===== config.mk =====
export PLATFORM = asap7
export DESIGN_NAME = counter_load_arbiter_flat
export DESIGN_NICKNAME = d
export VERILOG_FILES = /design/src/rtl/counter_load_arbiter_pkg.sv /design/src/rtl/counter_load_arbiter_if.sv /design/src/rtl/counter_load_arbiter_rr_arbiter.sv /design/src/rtl/counter_load_arbiter.sv /design/src/flat_wrapper.sv
export SDC_FILE = /design/constraint.sdc
export NUM_CORES = 1
export LEC_CHECK = 0
export BUFFER_PORTS_ARGS = -buffer_cell BUFx2_ASAP7_75t_R
export CAP_MARGIN = 15
export CORE_MARGIN = 2.5
export CORE_UTILIZATION = 40
export CORNER = WC
export CTS_BUF_LIST = BUFx8_ASAP7_75t_R
export DETAILED_ROUTE_END_ITERATION = 16
export PLACE_DENSITY = 0.71
export SYNTH_ARGS = -nofsm -noshare
export SYNTH_HDL_FRONTEND = slang
export SYNTH_SLANG_ARGS = --single-unit

===== constraint.sdc =====
# times in ps, capacitances in fF
create_clock -name clk -period 860 [get_ports clk]
set_input_delay 43 -clock clk [delete_from_list [all_inputs] [get_ports clk]]
set_output_delay 43 -clock clk [all_outputs]
set_load 0.5 [all_outputs]

===== src/rtl/counter_load_arbiter_pkg.sv =====
// ---------------------------------------------------------------------------
// counter_ctrl_pkg
// Shared definitions for the counter load arbiter:
//   ctrl_state_t   - controller states (IDLE/LOAD/RUN/DONE)
//   CNT_WIDTH      - default width of the shared up-counter
//   watchdog_limit - number of RUN cycles allowed before a run is abandoned
// ---------------------------------------------------------------------------
package counter_ctrl_pkg;

  localparam int CNT_WIDTH = 4;

  typedef enum logic [1:0] {
    IDLE = 2'd0,
    LOAD = 2'd1,
    RUN  = 2'd2,
    DONE = 2'd3
  } ctrl_state_t;

  // A legitimate run never needs more RUN cycles than the counter has values.
  function automatic int unsigned watchdog_limit(input int unsigned width);
    return 32'd1 << width;
  endfunction

endpackage


===== src/rtl/counter_load_arbiter_if.sv =====
// ---------------------------------------------------------------------------
// counter_load_arbiter_if
// Requester-side bus of the counter load arbiter.
//   req_valid/req_start/req_end : run requests (packed WIDTH slices per requester)
//   req_ready                   : one-hot accept pulse
//   abort                       : terminates the active run
//   done/err                    : one-hot completion pulse and its error qualifier
//   busy                        : a run is in progress
// master = requesters, slave = arbiter.
// ---------------------------------------------------------------------------
interface counter_load_arbiter_if
  import counter_ctrl_pkg::*;
#(
  parameter int NREQ  = 2,
  parameter int WIDTH = CNT_WIDTH
);

  logic [NREQ-1:0]       req_valid;
  logic [NREQ*WIDTH-1:0] req_start;
  logic [NREQ*WIDTH-1:0] req_end;
  logic [NREQ-1:0]       req_ready;
  logic                  abort;
  logic [NREQ-1:0]       done;
  logic                  err;
  logic                  busy;

  modport master (
    output req_valid, req_start, req_end, abort,
    input  req_ready, done, err, busy
  );

  modport slave (
    input  req_valid, req_start, req_end, abort,
    output req_ready, done, err, busy
  );

endinterface


===== src/rtl/counter_load_arbiter_rr_arbiter.sv =====
// ---------------------------------------------------------------------------
// rr_arbiter
// Purely combinational round-robin arbiter.
//   req         : request vector
//   last_grant  : index of the previous winner; search starts one above it
//   grant       : one-hot grant
//   grant_idx   : index of the granted requester
//   grant_valid : some requester was granted
// ---------------------------------------------------------------------------
module rr_arbiter #(
  parameter int NREQ = 2,
  parameter int IDXW = (NREQ > 1) ? $clog2(NREQ) : 1
) (
  input  logic [NREQ-1:0] req,
  input  logic [IDXW-1:0] last_grant,
  output logic [NREQ-1:0] grant,
  output logic [IDXW-1:0] grant_idx,
  output logic            grant_valid
);

  // Walk the requesters in rotating order and keep the first one found.
  always_comb begin
    logic [IDXW-1:0] idx;
    grant       = '0;
    grant_idx   = '0;
    grant_valid = 1'b0;
    idx         = '0;
    for (int off = 1; off <= NREQ; off++) begin
      idx = IDXW'((int'(last_grant) + off) % NREQ);
      if (!grant_valid && req[idx]) begin
        grant_valid = 1'b1;
        grant[idx]  = 1'b1;
        grant_idx   = idx;
      end
    end
  end

endmodule


===== src/rtl/counter_load_arbiter.sv =====
// ---------------------------------------------------------------------------
// counter_load_arbiter
// Shares one loadable up-counter between NREQ requesters. Each accepted
// request loads its start value, lets the counter run until it shows the
// end value (or abort / watchdog), then pulses done to the owner.
//   clk, reset    : clock and asynchronous active-low reset
//   bus           : requester handshake (counter_load_arbiter_if.slave)
//   cnt_load      : counter load select
//   cnt_d         : counter load value
//   cnt_q         : counter output
// ---------------------------------------------------------------------------
module counter_load_arbiter
  import counter_ctrl_pkg::*;
#(
  parameter int NREQ  = 2,
  parameter int WIDTH = CNT_WIDTH
) (
  input  logic                   clk,
  input  logic                   reset,
  counter_load_arbiter_if.slave  bus,
  output logic                   cnt_load,
  output logic [WIDTH-1:0]       cnt_d,
  input  logic [WIDTH-1:0]       cnt_q
);

  localparam int IDXW = (NREQ > 1) ? $clog2(NREQ) : 1;
  localparam logic [WIDTH:0] WD_LAST = (WIDTH+1)'(watchdog_limit(WIDTH) - 1);

  ctrl_state_t     state, state_next;
  logic [IDXW-1:0] owner, last_grant, grant_idx;
  logic [NREQ-1:0] grant;
  logic            grant_valid;
  logic [WIDTH-1:0] start_r, end_r;
  logic [WIDTH:0]  wd;
  logic            err_r;
  logic            end_match, wd_expired;

  rr_arbiter #(.NREQ(NREQ), .IDXW(IDXW)) u_arb (
    .req         (bus.req_valid),
    .last_grant  (last_grant),
    .grant       (grant),
    .grant_idx   (grant_idx),
    .grant_valid (grant_valid)
  );

  assign end_match  = (cnt_q == end_r);
  assign wd_expired = (wd == WD_LAST);

  // State register.
  always_ff @(posedge clk or negedge reset) begin
    if (!reset) state <= IDLE;
    else        state <= state_next;
  end

  // Next-state decode; abort wins over an end match in the same cycle.
  always_comb begin
    state_next = state;
    unique case (state)
      IDLE: if (grant_valid) state_next = LOAD;
      LOAD: state_next = bus.abort ? DONE : RUN;
      RUN:  if (bus.abort || end_match || wd_expired) state_next = DONE;
      DONE: state_next = IDLE;
      default: state_next = IDLE;
    endcase
  end

  // Run context: owner, bounds, watchdog and the error flag reported with done.
  always_ff @(posedge clk or negedge reset) begin
    if (!reset) begin
      owner      <= '0;
      last_grant <= IDXW'(NREQ - 1);
      start_r    <= '0;
      end_r      <= '0;
      wd         <= '0;
      err_r      <= 1'b0;
    end else begin
      unique case (state)
        IDLE: if (grant_valid) begin
          owner   <= grant_idx;
          start_r <= bus.req_start[int'(grant_idx)*WIDTH +: WIDTH];
          end_r   <= bus.req_end[int'(grant_idx)*WIDTH +: WIDTH];
          err_r   <= 1'b0;
        end
        LOAD: begin
          wd    <= '0;
          err_r <= bus.abort;
        end
        RUN: begin
          if (bus.abort || end_match || wd_expired) err_r <= bus.abort || !end_match;
          else                                      wd    <= wd + 1'b1;
        end
        DONE: last_grant <= owner;
        default: ;
      endcase
    end
  end

  // req_ready is the only input-driven output; it is held low during reset.
  assign bus.req_ready = (state == IDLE && reset) ? grant : '0;
  assign bus.done      = (state == DONE) ? ({{(NREQ-1){1'b0}}, 1'b1} << owner) : '0;
  assign bus.err       = (state == DONE) && err_r;
  assign bus.busy      = (state != IDLE);
  assign cnt_load      = (state == LOAD);
  assign cnt_d         = start_r;

endmodule


===== src/flat_wrapper.sv =====
// flat-port wrapper written by rule: the top's interface ports become plain ports
module counter_load_arbiter_flat import counter_ctrl_pkg::*;
#(
  parameter int NREQ  = 2,
  parameter int WIDTH = CNT_WIDTH
)
  (clk, reset, cnt_load, cnt_d, cnt_q, bus_req_valid, bus_req_start, bus_req_end, bus_abort, bus_req_ready, bus_done, bus_err, bus_busy);
  counter_load_arbiter_if #(.NREQ(NREQ), .WIDTH(WIDTH)) bus_i ();
  input  logic clk;
  input  logic reset;
  output logic cnt_load;
  output logic [WIDTH-1:0] cnt_d;
  input  logic [WIDTH-1:0] cnt_q;
  input wire logic [$bits(bus_i.req_valid)-1:0] bus_req_valid;
  input wire logic [$bits(bus_i.req_start)-1:0] bus_req_start;
  input wire logic [$bits(bus_i.req_end)-1:0] bus_req_end;
  input wire logic [$bits(bus_i.abort)-1:0] bus_abort;
  output wire logic [$bits(bus_i.req_ready)-1:0] bus_req_ready;
  output wire logic [$bits(bus_i.done)-1:0] bus_done;
  output wire logic [$bits(bus_i.err)-1:0] bus_err;
  output wire logic [$bits(bus_i.busy)-1:0] bus_busy;
  assign bus_i.req_valid = bus_req_valid;
  assign bus_i.req_start = bus_req_start;
  assign bus_i.req_end = bus_req_end;
  assign bus_i.abort = bus_abort;
  assign bus_req_ready = bus_i.req_ready;
  assign bus_done = bus_i.done;
  assign bus_err = bus_i.err;
  assign bus_busy = bus_i.busy;
  counter_load_arbiter #(.NREQ(NREQ), .WIDTH(WIDTH)) u_core (.clk(clk), .reset(reset), .bus(bus_i), .cnt_load(cnt_load), .cnt_d(cnt_d), .cnt_q(cnt_q));
endmodule

---- Word level (Yosys, flattened, before mapping) ----
Index checks and enable logic that the tools add are counted.
W data, S select, Z words.
operators by class
  $add $sub $neg .......................... 3
  $lt $le $gt $ge ......................... 4
  equal/unequal tests ..................... 8
  shift-type cells ........................ 3
  muxes and demuxes ....................... 25
  bitwise operators ....................... 1
  reduce and logical (&&, ||, !) cells .... 18
operators with widths
  kind                   count
  $shiftx A8 B4 Y4       2
  $mux W1                13
  $mux W2                6
  $pmux W5 S2            1
  $pmux W2 S4            1
  $reduce_and A2 Y1      3
  $add A5 B1 Y5 const B  1
  $eq A5 B4 Y1 const B   1
  $logic_and A1 B1 Y1    5
  $mux W5                1
  $eq A2 B2 Y1 const B   2
  $eq A4 B4 Y1           1
  $lt A1 B2 Y1 const B   2
  $ne A2 B1 Y1 const B   2
  $reduce_bool A2 Y1     2
  $logic_or A1 B1 Y1     3
  $pmux W1 S3            1
  $reduce_and A3 Y1      1
  $reduce_bool A3 Y1     1
  $add A1 B1 Y1 const B  2
  $demux W1 S1           2
  $eq A2 B1 Y1 const B   1
  $ge A1 B1 Y1 const B   2
  $logic_not A1 Y1       2
  4 further kinds        4
word-level totals
  register bits after elaboration ......... 18
  input port bits ......................... 25
  logic and storage cells ................. 69

---- Longest topological paths before layout ----
Gate-level depths: netlist of the first run.
  word-level depth ........................ 9
  gate-level depth with buffers ........... 6
  depth with buffers taken out ............ 5

---- Cells and area by module ----
From an unflattened synthesis of the first run, not the netlist that was laid out.
unflattened totals
  cell total of the unflattened synthesis .. 124
  area, all modules ....................... 16.534 µm²
modules (own cells, without submodules)
  module                times used  cells an instance  area each (µm²)
  counter_load_arbiter  1           119                16.067
  rr_arbiter            1           5                  0.467

---- Worst setup path after synthesis of the first run ----
Ideal clock, no wire load.
  path kind ............................... register -> register
  from .................................... register u_core.wd[2]
  to ...................................... register u_core.wd[1]
  library setup time ...................... 33.9 ps
  arrival ................................. 340.7 ps
  slack ................................... 485.5 ps
  stages on the path, launching flop included .. 6
  path buffers ............................ 0
  cell sequence ........................... DFFASRHQNx1 OR3x1 OR3x2 NAND3x2 OA21x2 AO21x2
on the way
  word-level cells in the longest chain between the ends .. 4
ends and longest elaborated chain
  element                             RTL line                    RTL
  start: declaration                  counter_load_arbiter.sv:34  logic [WIDTH:0] wd;
  start signal: assignment            counter_load_arbiter.sv:90  else wd <= wd + 1'b1;
  $eq A5 B4 Y1                        counter_load_arbiter.sv:47  assign wd_expired = (wd == WD_LAST);
  $logic_or A1 B1 Y1                  counter_load_arbiter.sv:89  if (bus.abort || end_match || wd_expired) err_r <= bus.abort || !end_match;
  $ne A2 B2 Y1 (no source line)       -
  $reduce_and A2 Y1 (no source line)  -
No other way between the ends.
A chain may end at the register's enable or synchronous reset.

---- Final worst setup path of the first run ----
  from .................................... register u_core.wd[2]
  to ...................................... register u_core.wd[0]
Same word-level chain as after synthesis.

==> reports/results.ini, run 1 <==
[yosys]
ys_seq_elements = 18
synthTopCellsByCount = INVx1, DFFASRHQNx1, NAND2x1
synth_area_leaders = DFFASRHQNx1, AOI21x1, NAND2x1, INVx1, OA211x2
synth_area_per_cell_um2 = 0.135
syn-cell-area_um2 = 16.0
synth_cell_types = 24
yosysTopAreaCell = DFFASRHQNx1
seq_area_frac_synth_pct = 42.6
async_flop_share_pct = 100
synthCells = 119
netlist.area_leader.share_pct = 42.6
synth_flop_cell = DFFASRHQNx1
synth.most_common_cell = INVx1
ys_warn_count = 1

[timing]
setup_tns_ps = 0
min_period_ps = 394
worstMarginPinSlew_ps = 135
setup_viol = 0
finClkSkew_ps = 2.24
timing.fmax_mhz = 2540
rsz0062_at_grt = no
whs_ps = -3.39
maxSlewViolCount = 0
slew_headroom_pct = 57.9
fin_crit_sh_pct = 45.8
final-hold-violation-count = 12

[cts]
clkSinkCount = 18
cts_tree = done
cts.path.max_buffers = 2
clk_latency_ps = 62
cts_buffers = 3
cts.clk_slew.worst_paths_ps = 21
ctsHoldBuffers = 0
htreeDepth = 1
cts_setup_buffers = 0
root_buffer = BUFx8
ctsResizeCount = 0

[floorplan]
io_pins = 36
fp.dieH_um = 11.3
die_width_um = 11.3
initial_core_util_pct = 43.0
core-area_um2 = 37.2
dieArea_um2 = 128
std_cell_rows = 22

[routing]
routed_wl_um = 356
drt_iter0_markers = 10
via_per_inst = 5.76
vias = 1239
drt-wirelength-per-cell_um = 1.66
remaining_drc_errors = 0
postRouteAntennaNets = 0
drtPass1Iterations = 3

[critical_path]
worst-endpoint-required_ps = 893
reg2reg_from = u_core.wd[2]
critPathKind = register to register
r2r-end = u_core.wd[0]
r2r_cells = 5
arrival_ps = 427
cp-start-kind = register
crit_fanout = 7
cp-end-kind = register
worst-r2r-setup-slack_ps = 466

[layout]
design_area_um2 = 20.9
final_util_pct = 56.1
layout-drive-gt1-share_pct = 35.1
layout.nets = 198
antennaDiodeCount = 0
syn2layout_area_growth_pct = 30.4

[grt]
grt_max_degree = 21
grt_pass1_wl_um = 584
grt_usage_pct = 3.56
overflow = 0
first_global_vias = 1217

[pwr]
leakage_nw = 193
fin_total_pwr_mw = 0.0995
p_per_area_nw_per_um2 = 4770
ir_drop_mv = 1.72

[status]
violations = negative hold slack
outcome = finished, violations left

[hold_path]
hold_class = input port to asynchronous set/reset pin

[placed_design]
port_buffers = 35
dp_hpwl_um = 310
place.gp.congestion = 0.487
postPlaceCellArea_um2 = 20.4

[flow_run]
max-cap-violations = 0

cells by family (layout without fill, tap and decap cells):
logic type | count (synthesis) | count (layout) | share of synthesized area (%)
compound gates | 35 | 35 | 24.2
simple gates | 35 | 35 | 20.9
buf+inv | 26 | 61 | 7.74
flops | 18 | 18 | 42.6
xor+xnor | 4 | 4 | 4.28
other cells | 1 | 18 | 0.273
cell type report:
cell class              count  area [um^2]
clock buffers               3        0.525
fillers                   231         16.3
inverters                  23         1.01
multi-input cells          74         7.90
flip-flops and latches     18         6.82
well taps                  44         1.28
tie cells                  18        0.787
repair buffers             35         2.55
worst max-delay path, cell delays in order, from the launching register on:
cell	delay (ps)
DFFASRHQNx1	112
OR3x1	71
OR3x2	68
NAND3x2	42
AND3x1	44
AO21x2	26
stage by stage:
stage / setup slack [ps] / cells / hold slack, ps
2_1_floorplan: 485 / 136 / 0.158
3_3_place_gp: 479 / 212 / 70.5
3_5_place_dp: 470 / 212 / 71.0
4_1_cts: 469 / 215 / 0.272
5_1_grt: 459 / 215 / 0.690
6_report: 466 / 215 / -3.39
state kept, by name, indices dropped and copies added (netlist names):
signal             count
u_core.owner           1
u_core.err_r           1
u_core.wd              5
u_core.state           2
u_core.end_r           4
u_core.cnt_d           4
u_core.last_grant      1
worst max-delay path by stage:
| stage | startpoint | endpoint | slack (ps) | cells past startpoint |
|---|---|---|---|---|
| after global routing | u_core.wd[2] | u_core.wd[0] | 459 | 5 |
| after global placement | u_core.wd[2] | u_core.wd[1] | 479 | 5 |
| after detailed placement | u_core.wd[2] | u_core.wd[0] | 470 | 5 |
| after floorplan | u_core.wd[2] | u_core.wd[1] | 485 | 5 |
| final | u_core.wd[2] | u_core.wd[0] | 466 | 5 |
| after CTS | u_core.wd[0] | u_core.wd[1] | 469 | 5 |
where the power goes:
part,switching (mW),internal [mW]
Clock,0.00603,0.00928
Combinational,0.0227,0.0232
Sequential,0.00832,0.0298
Total,0.0370,0.0623
cell usage in the layout (no fill, tap or decap), types with 3 or more instances in the layout:
cell type,n
OR2x2,3
OA21x2,4
OAI21x1,5
AOI21x1,10
INVx1,23
AO21x1,5
AND3x1,7
OA211x2,8
TIEHIx1,18
BUFx2,35
NAND2x1,13
OR3x1,3
XNOR2x1,3
DFFASRHQNx1,18
NOR2x1,3
BUFx8,3
metal layers:
layer | track usage, % | wire length, um | part of all wire [%]
M7 | 0 | 0 | 0
M6 | 0 | 0 | 0
M5 | 1.76 | 27 | 7.6
M4 | 3.07 | 56 | 16
M3 | 6.61 | 162 | 46
M2 | 6.16 | 110 | 31
Power figures use the tool's default switching activity.
==> inputs of run 2 (changes only) <==
==> constraint.sdc (replaced) <==
# times in ps, capacitances in fF
create_clock -name clk -period 370 [get_ports clk]
set_input_delay 18.5 -clock clk [delete_from_list [all_inputs] [get_ports clk]]
set_output_delay 18.5 -clock clk [all_outputs]
set_load 0.5 [all_outputs]
==> run 2 against run 1 <==
  * The run now ends clean
  * Power grew to 2.5 times the previous value
  * Count of clock-buffer cells in the layout rose by 1
  * Die area did not move
  * Via count is 0.89% higher
  * Cell area up 6.8%
  * First-iteration DRC count up 20%
  * Critical path type unchanged
  * Largest power group unchanged
==> reports/results.ini, run 2 (same netlist as run 1, synthesis figures left out) <==
[routing]
drt-wirelength-per-cell_um = 1.53  ; was 1.66 um
postRouteAntennaNets = 0  ; unchanged
via_per_inst = 5.36  ; was 5.76
routed_wl_um = 356  ; unchanged
wl_m3_um = 162  ; unchanged
wl_m2_um = 106  ; was 110 um
m4_length_um = 60  ; was 56 um
drt_iter0_markers = 12  ; was 10
drtPass1Iterations = 2  ; was 3
vias = 1250  ; was 1239
remaining_drc_errors = 0  ; unchanged

[pwr]
p_int_mw = 0.164  ; was 0.0623 mW
p_per_area_nw_per_um2 = 11300  ; was 4770 nW/um^2
p_clk_share_pct = 16.9  ; was 15.4%
switchingPower_mw = 0.0888  ; was 0.0370 mW
swShare_pct = 35.1  ; was 37.2%
leakage_nw = 218  ; was 193 nW
fin_total_pwr_mw = 0.253  ; was 0.0995 mW
ir_drop_mv = 4.29  ; was 1.72 mV
p_seq_share_pct = 33.6  ; was 38.3%
p_comb_share_pct = 49.5  ; was 46.3%

[flow_run]
max-cap-violations = 0  ; unchanged

[timing]
whs_ps = 2.27  ; was -3.39 ps
setup_viol = 0  ; unchanged
maxSlewViolCount = 0  ; unchanged
fin_crit_sh_pct = 99.0  ; was 45.8%
finClkSkew_ps = 2.08  ; was 2.24 ps
rsz0062_at_grt = yes  ; was no
setup_ws_ps = 3.76  ; was 466 ps
timing.fmax_mhz = 2730  ; was 2540 MHz
final-hold-violation-count = 0  ; was 12
slew_headroom_pct = 59.4  ; was 57.9%
min_period_ps = 366  ; was 394 ps
worstMarginPinSlew_ps = 130  ; was 135 ps

[grt]
grt_max_degree = 19  ; was 21
grt_usage_pct = 3.39  ; was 3.56%
first_global_vias = 1198  ; was 1217
grt_pass1_wl_um = 549  ; was 584 um
overflow = 0  ; unchanged

[cts]
cts.path.max_buffers = 2  ; unchanged
ctsHoldBuffers = 0  ; unchanged
cts.clk_slew.worst_paths_ps = 21  ; about the same
cts_tree = done  ; unchanged
cts_buffers = 3  ; unchanged
root_buffer = BUFx8  ; unchanged
htreeDepth = 1  ; unchanged
clkSinkCount = 18  ; unchanged
clk_latency_ps = 62  ; about the same
ctsResizeCount = 0  ; unchanged

[hold_path]
hold_class = input port to asynchronous set/reset pin  ; unchanged

[floorplan]
io_pins = 36  ; unchanged
die_width_um = 11.3  ; unchanged
std_cell_rows = 22  ; unchanged
core-area_um2 = 37.2  ; unchanged
fp.dieH_um = 11.3  ; unchanged
dieArea_um2 = 128  ; unchanged
initial_core_util_pct = 43.0  ; unchanged

[placed_design]
place.gp.congestion = 0.499  ; was 0.487
dp_hpwl_um = 318  ; was 310 um
port_buffers = 35  ; unchanged
place_ws_ps = 0.391  ; was 470 ps

[layout]
syn2layout_area_growth_pct = 39.3  ; was 30.4%
fillers = 215  ; was 231
layout.nets = 215  ; was 198
mostFrequentLayoutCell = BUFx2  ; unchanged
layout_common_cells = BUFx2, INVx1, DFFASRHQNx1, TIEHIx1, NAND2x1  ; unchanged
multi_input_area_um2 = 7.90  ; unchanged
antennaDiodeCount = 0  ; unchanged
layout-drive-gt1-share_pct = 41.3  ; was 35.1%
top_register = u_core.wd  ; unchanged
regArea_um2 = 6.82  ; unchanged
largest_register_ff_count = 5  ; unchanged

[critical_path]
r2r_cells = 5  ; unchanged
worst-endpoint-required_ps = 403  ; was 893 ps
crit_fanout = 7  ; unchanged
r2r-end = u_core.wd[1]  ; was u_core.wd[0]
cp-start-kind = register  ; unchanged
worst-r2r-setup-slack_ps = 4  ; was 466 ps
reg2reg_from = u_core.end_r[3]  ; was u_core.wd[2]
arrival_ps = 399  ; was 427 ps
critPathKind = register to register  ; unchanged
cp-end-kind = register  ; unchanged

[status]
outcome = finished clean  ; was finished, violations left

==> run 2: cell types whose count changed in the layout (fill, tap and decap cells not counted) <==
cell,change
BUFx2,+17
BUFx8,+1
==> run 2: timing repair <==
| item | in CTS | in global routing |
|---|---|---|
| pin swaps | 1 | 0 |
| endpoints found under the setup margin | 2 | 4 |
| setup buffers | 0 | 2 |
==> run 2: worst max path at each step <==
stage / startpoint / to / slack, ps / cells past startpoint
floorplan: u_core.wd[0] / u_core.wd[1] / -2 / 5
global placement: u_core.end_r[0] / u_core.wd[1] / 4 / 5
detailed placement: u_core.end_r[3] / u_core.wd[1] / 0.4 / 5
CTS: u_core.end_r[3] / u_core.wd[1] / 3 / 5
global route: u_core.end_r[3] / u_core.wd[1] / -5 / 5
finish: u_core.end_r[3] / u_core.wd[1] / 4 / 5
==> run 2: layer usage <==
metal	up-vias	part of all wire, %	GRT usage, %
M1	509	-	-
M2	655	30	5.50
M3	67	46	6.25
M4	19	17	3.45
M5	0	7.3	1.66
M6	0	0	0
M7	-	0	0
==> run 2: final cells by class <==
class / instances / area share [%]
multi-input combinational: 74 / 35.4
sequential: 18 / 30.6
timing repair buffer: 52 / 17.0
tap: 44 / 5.76
inverter: 23 / 4.51
tie: 18 / 3.53
clock buffer: 4 / 3.14
==> run 2: critical path, stage by stage (launching register included) <==
cell,delay [ps]
DFFASRHQNx1,103
XNOR2x1,40
OR4x2,85
NAND3x2,39
OA21x2,40
AO21x2,28
==> run 2: power by group through the flow <==
stage	sequential (mW)	combinational [mW]	clock [mW]
final	0.0849	0.125	0.0427
after global routing	0.0861	0.133	0.0447
after CTS	0.0857	0.124	0.0432
after detailed placement	0.0861	0.123	0
after global placement	0.0858	0.121	0
after floorplan	0.0870	0.0840	0
==> run 2: through the flow <==
step	instances	util [%]	cell area (um^2)	TNS, ps
6_report	233	59.9	22.3	0
5_1_grt	233	59.9	22.3	-9.96
4_1_cts	231	59.5	22.1	0
3_5_place_dp	227	57.6	21.4	0
3_3_place_gp	227	57.6	21.4	0
2_1_floorplan	136	-	16.8	-1.62
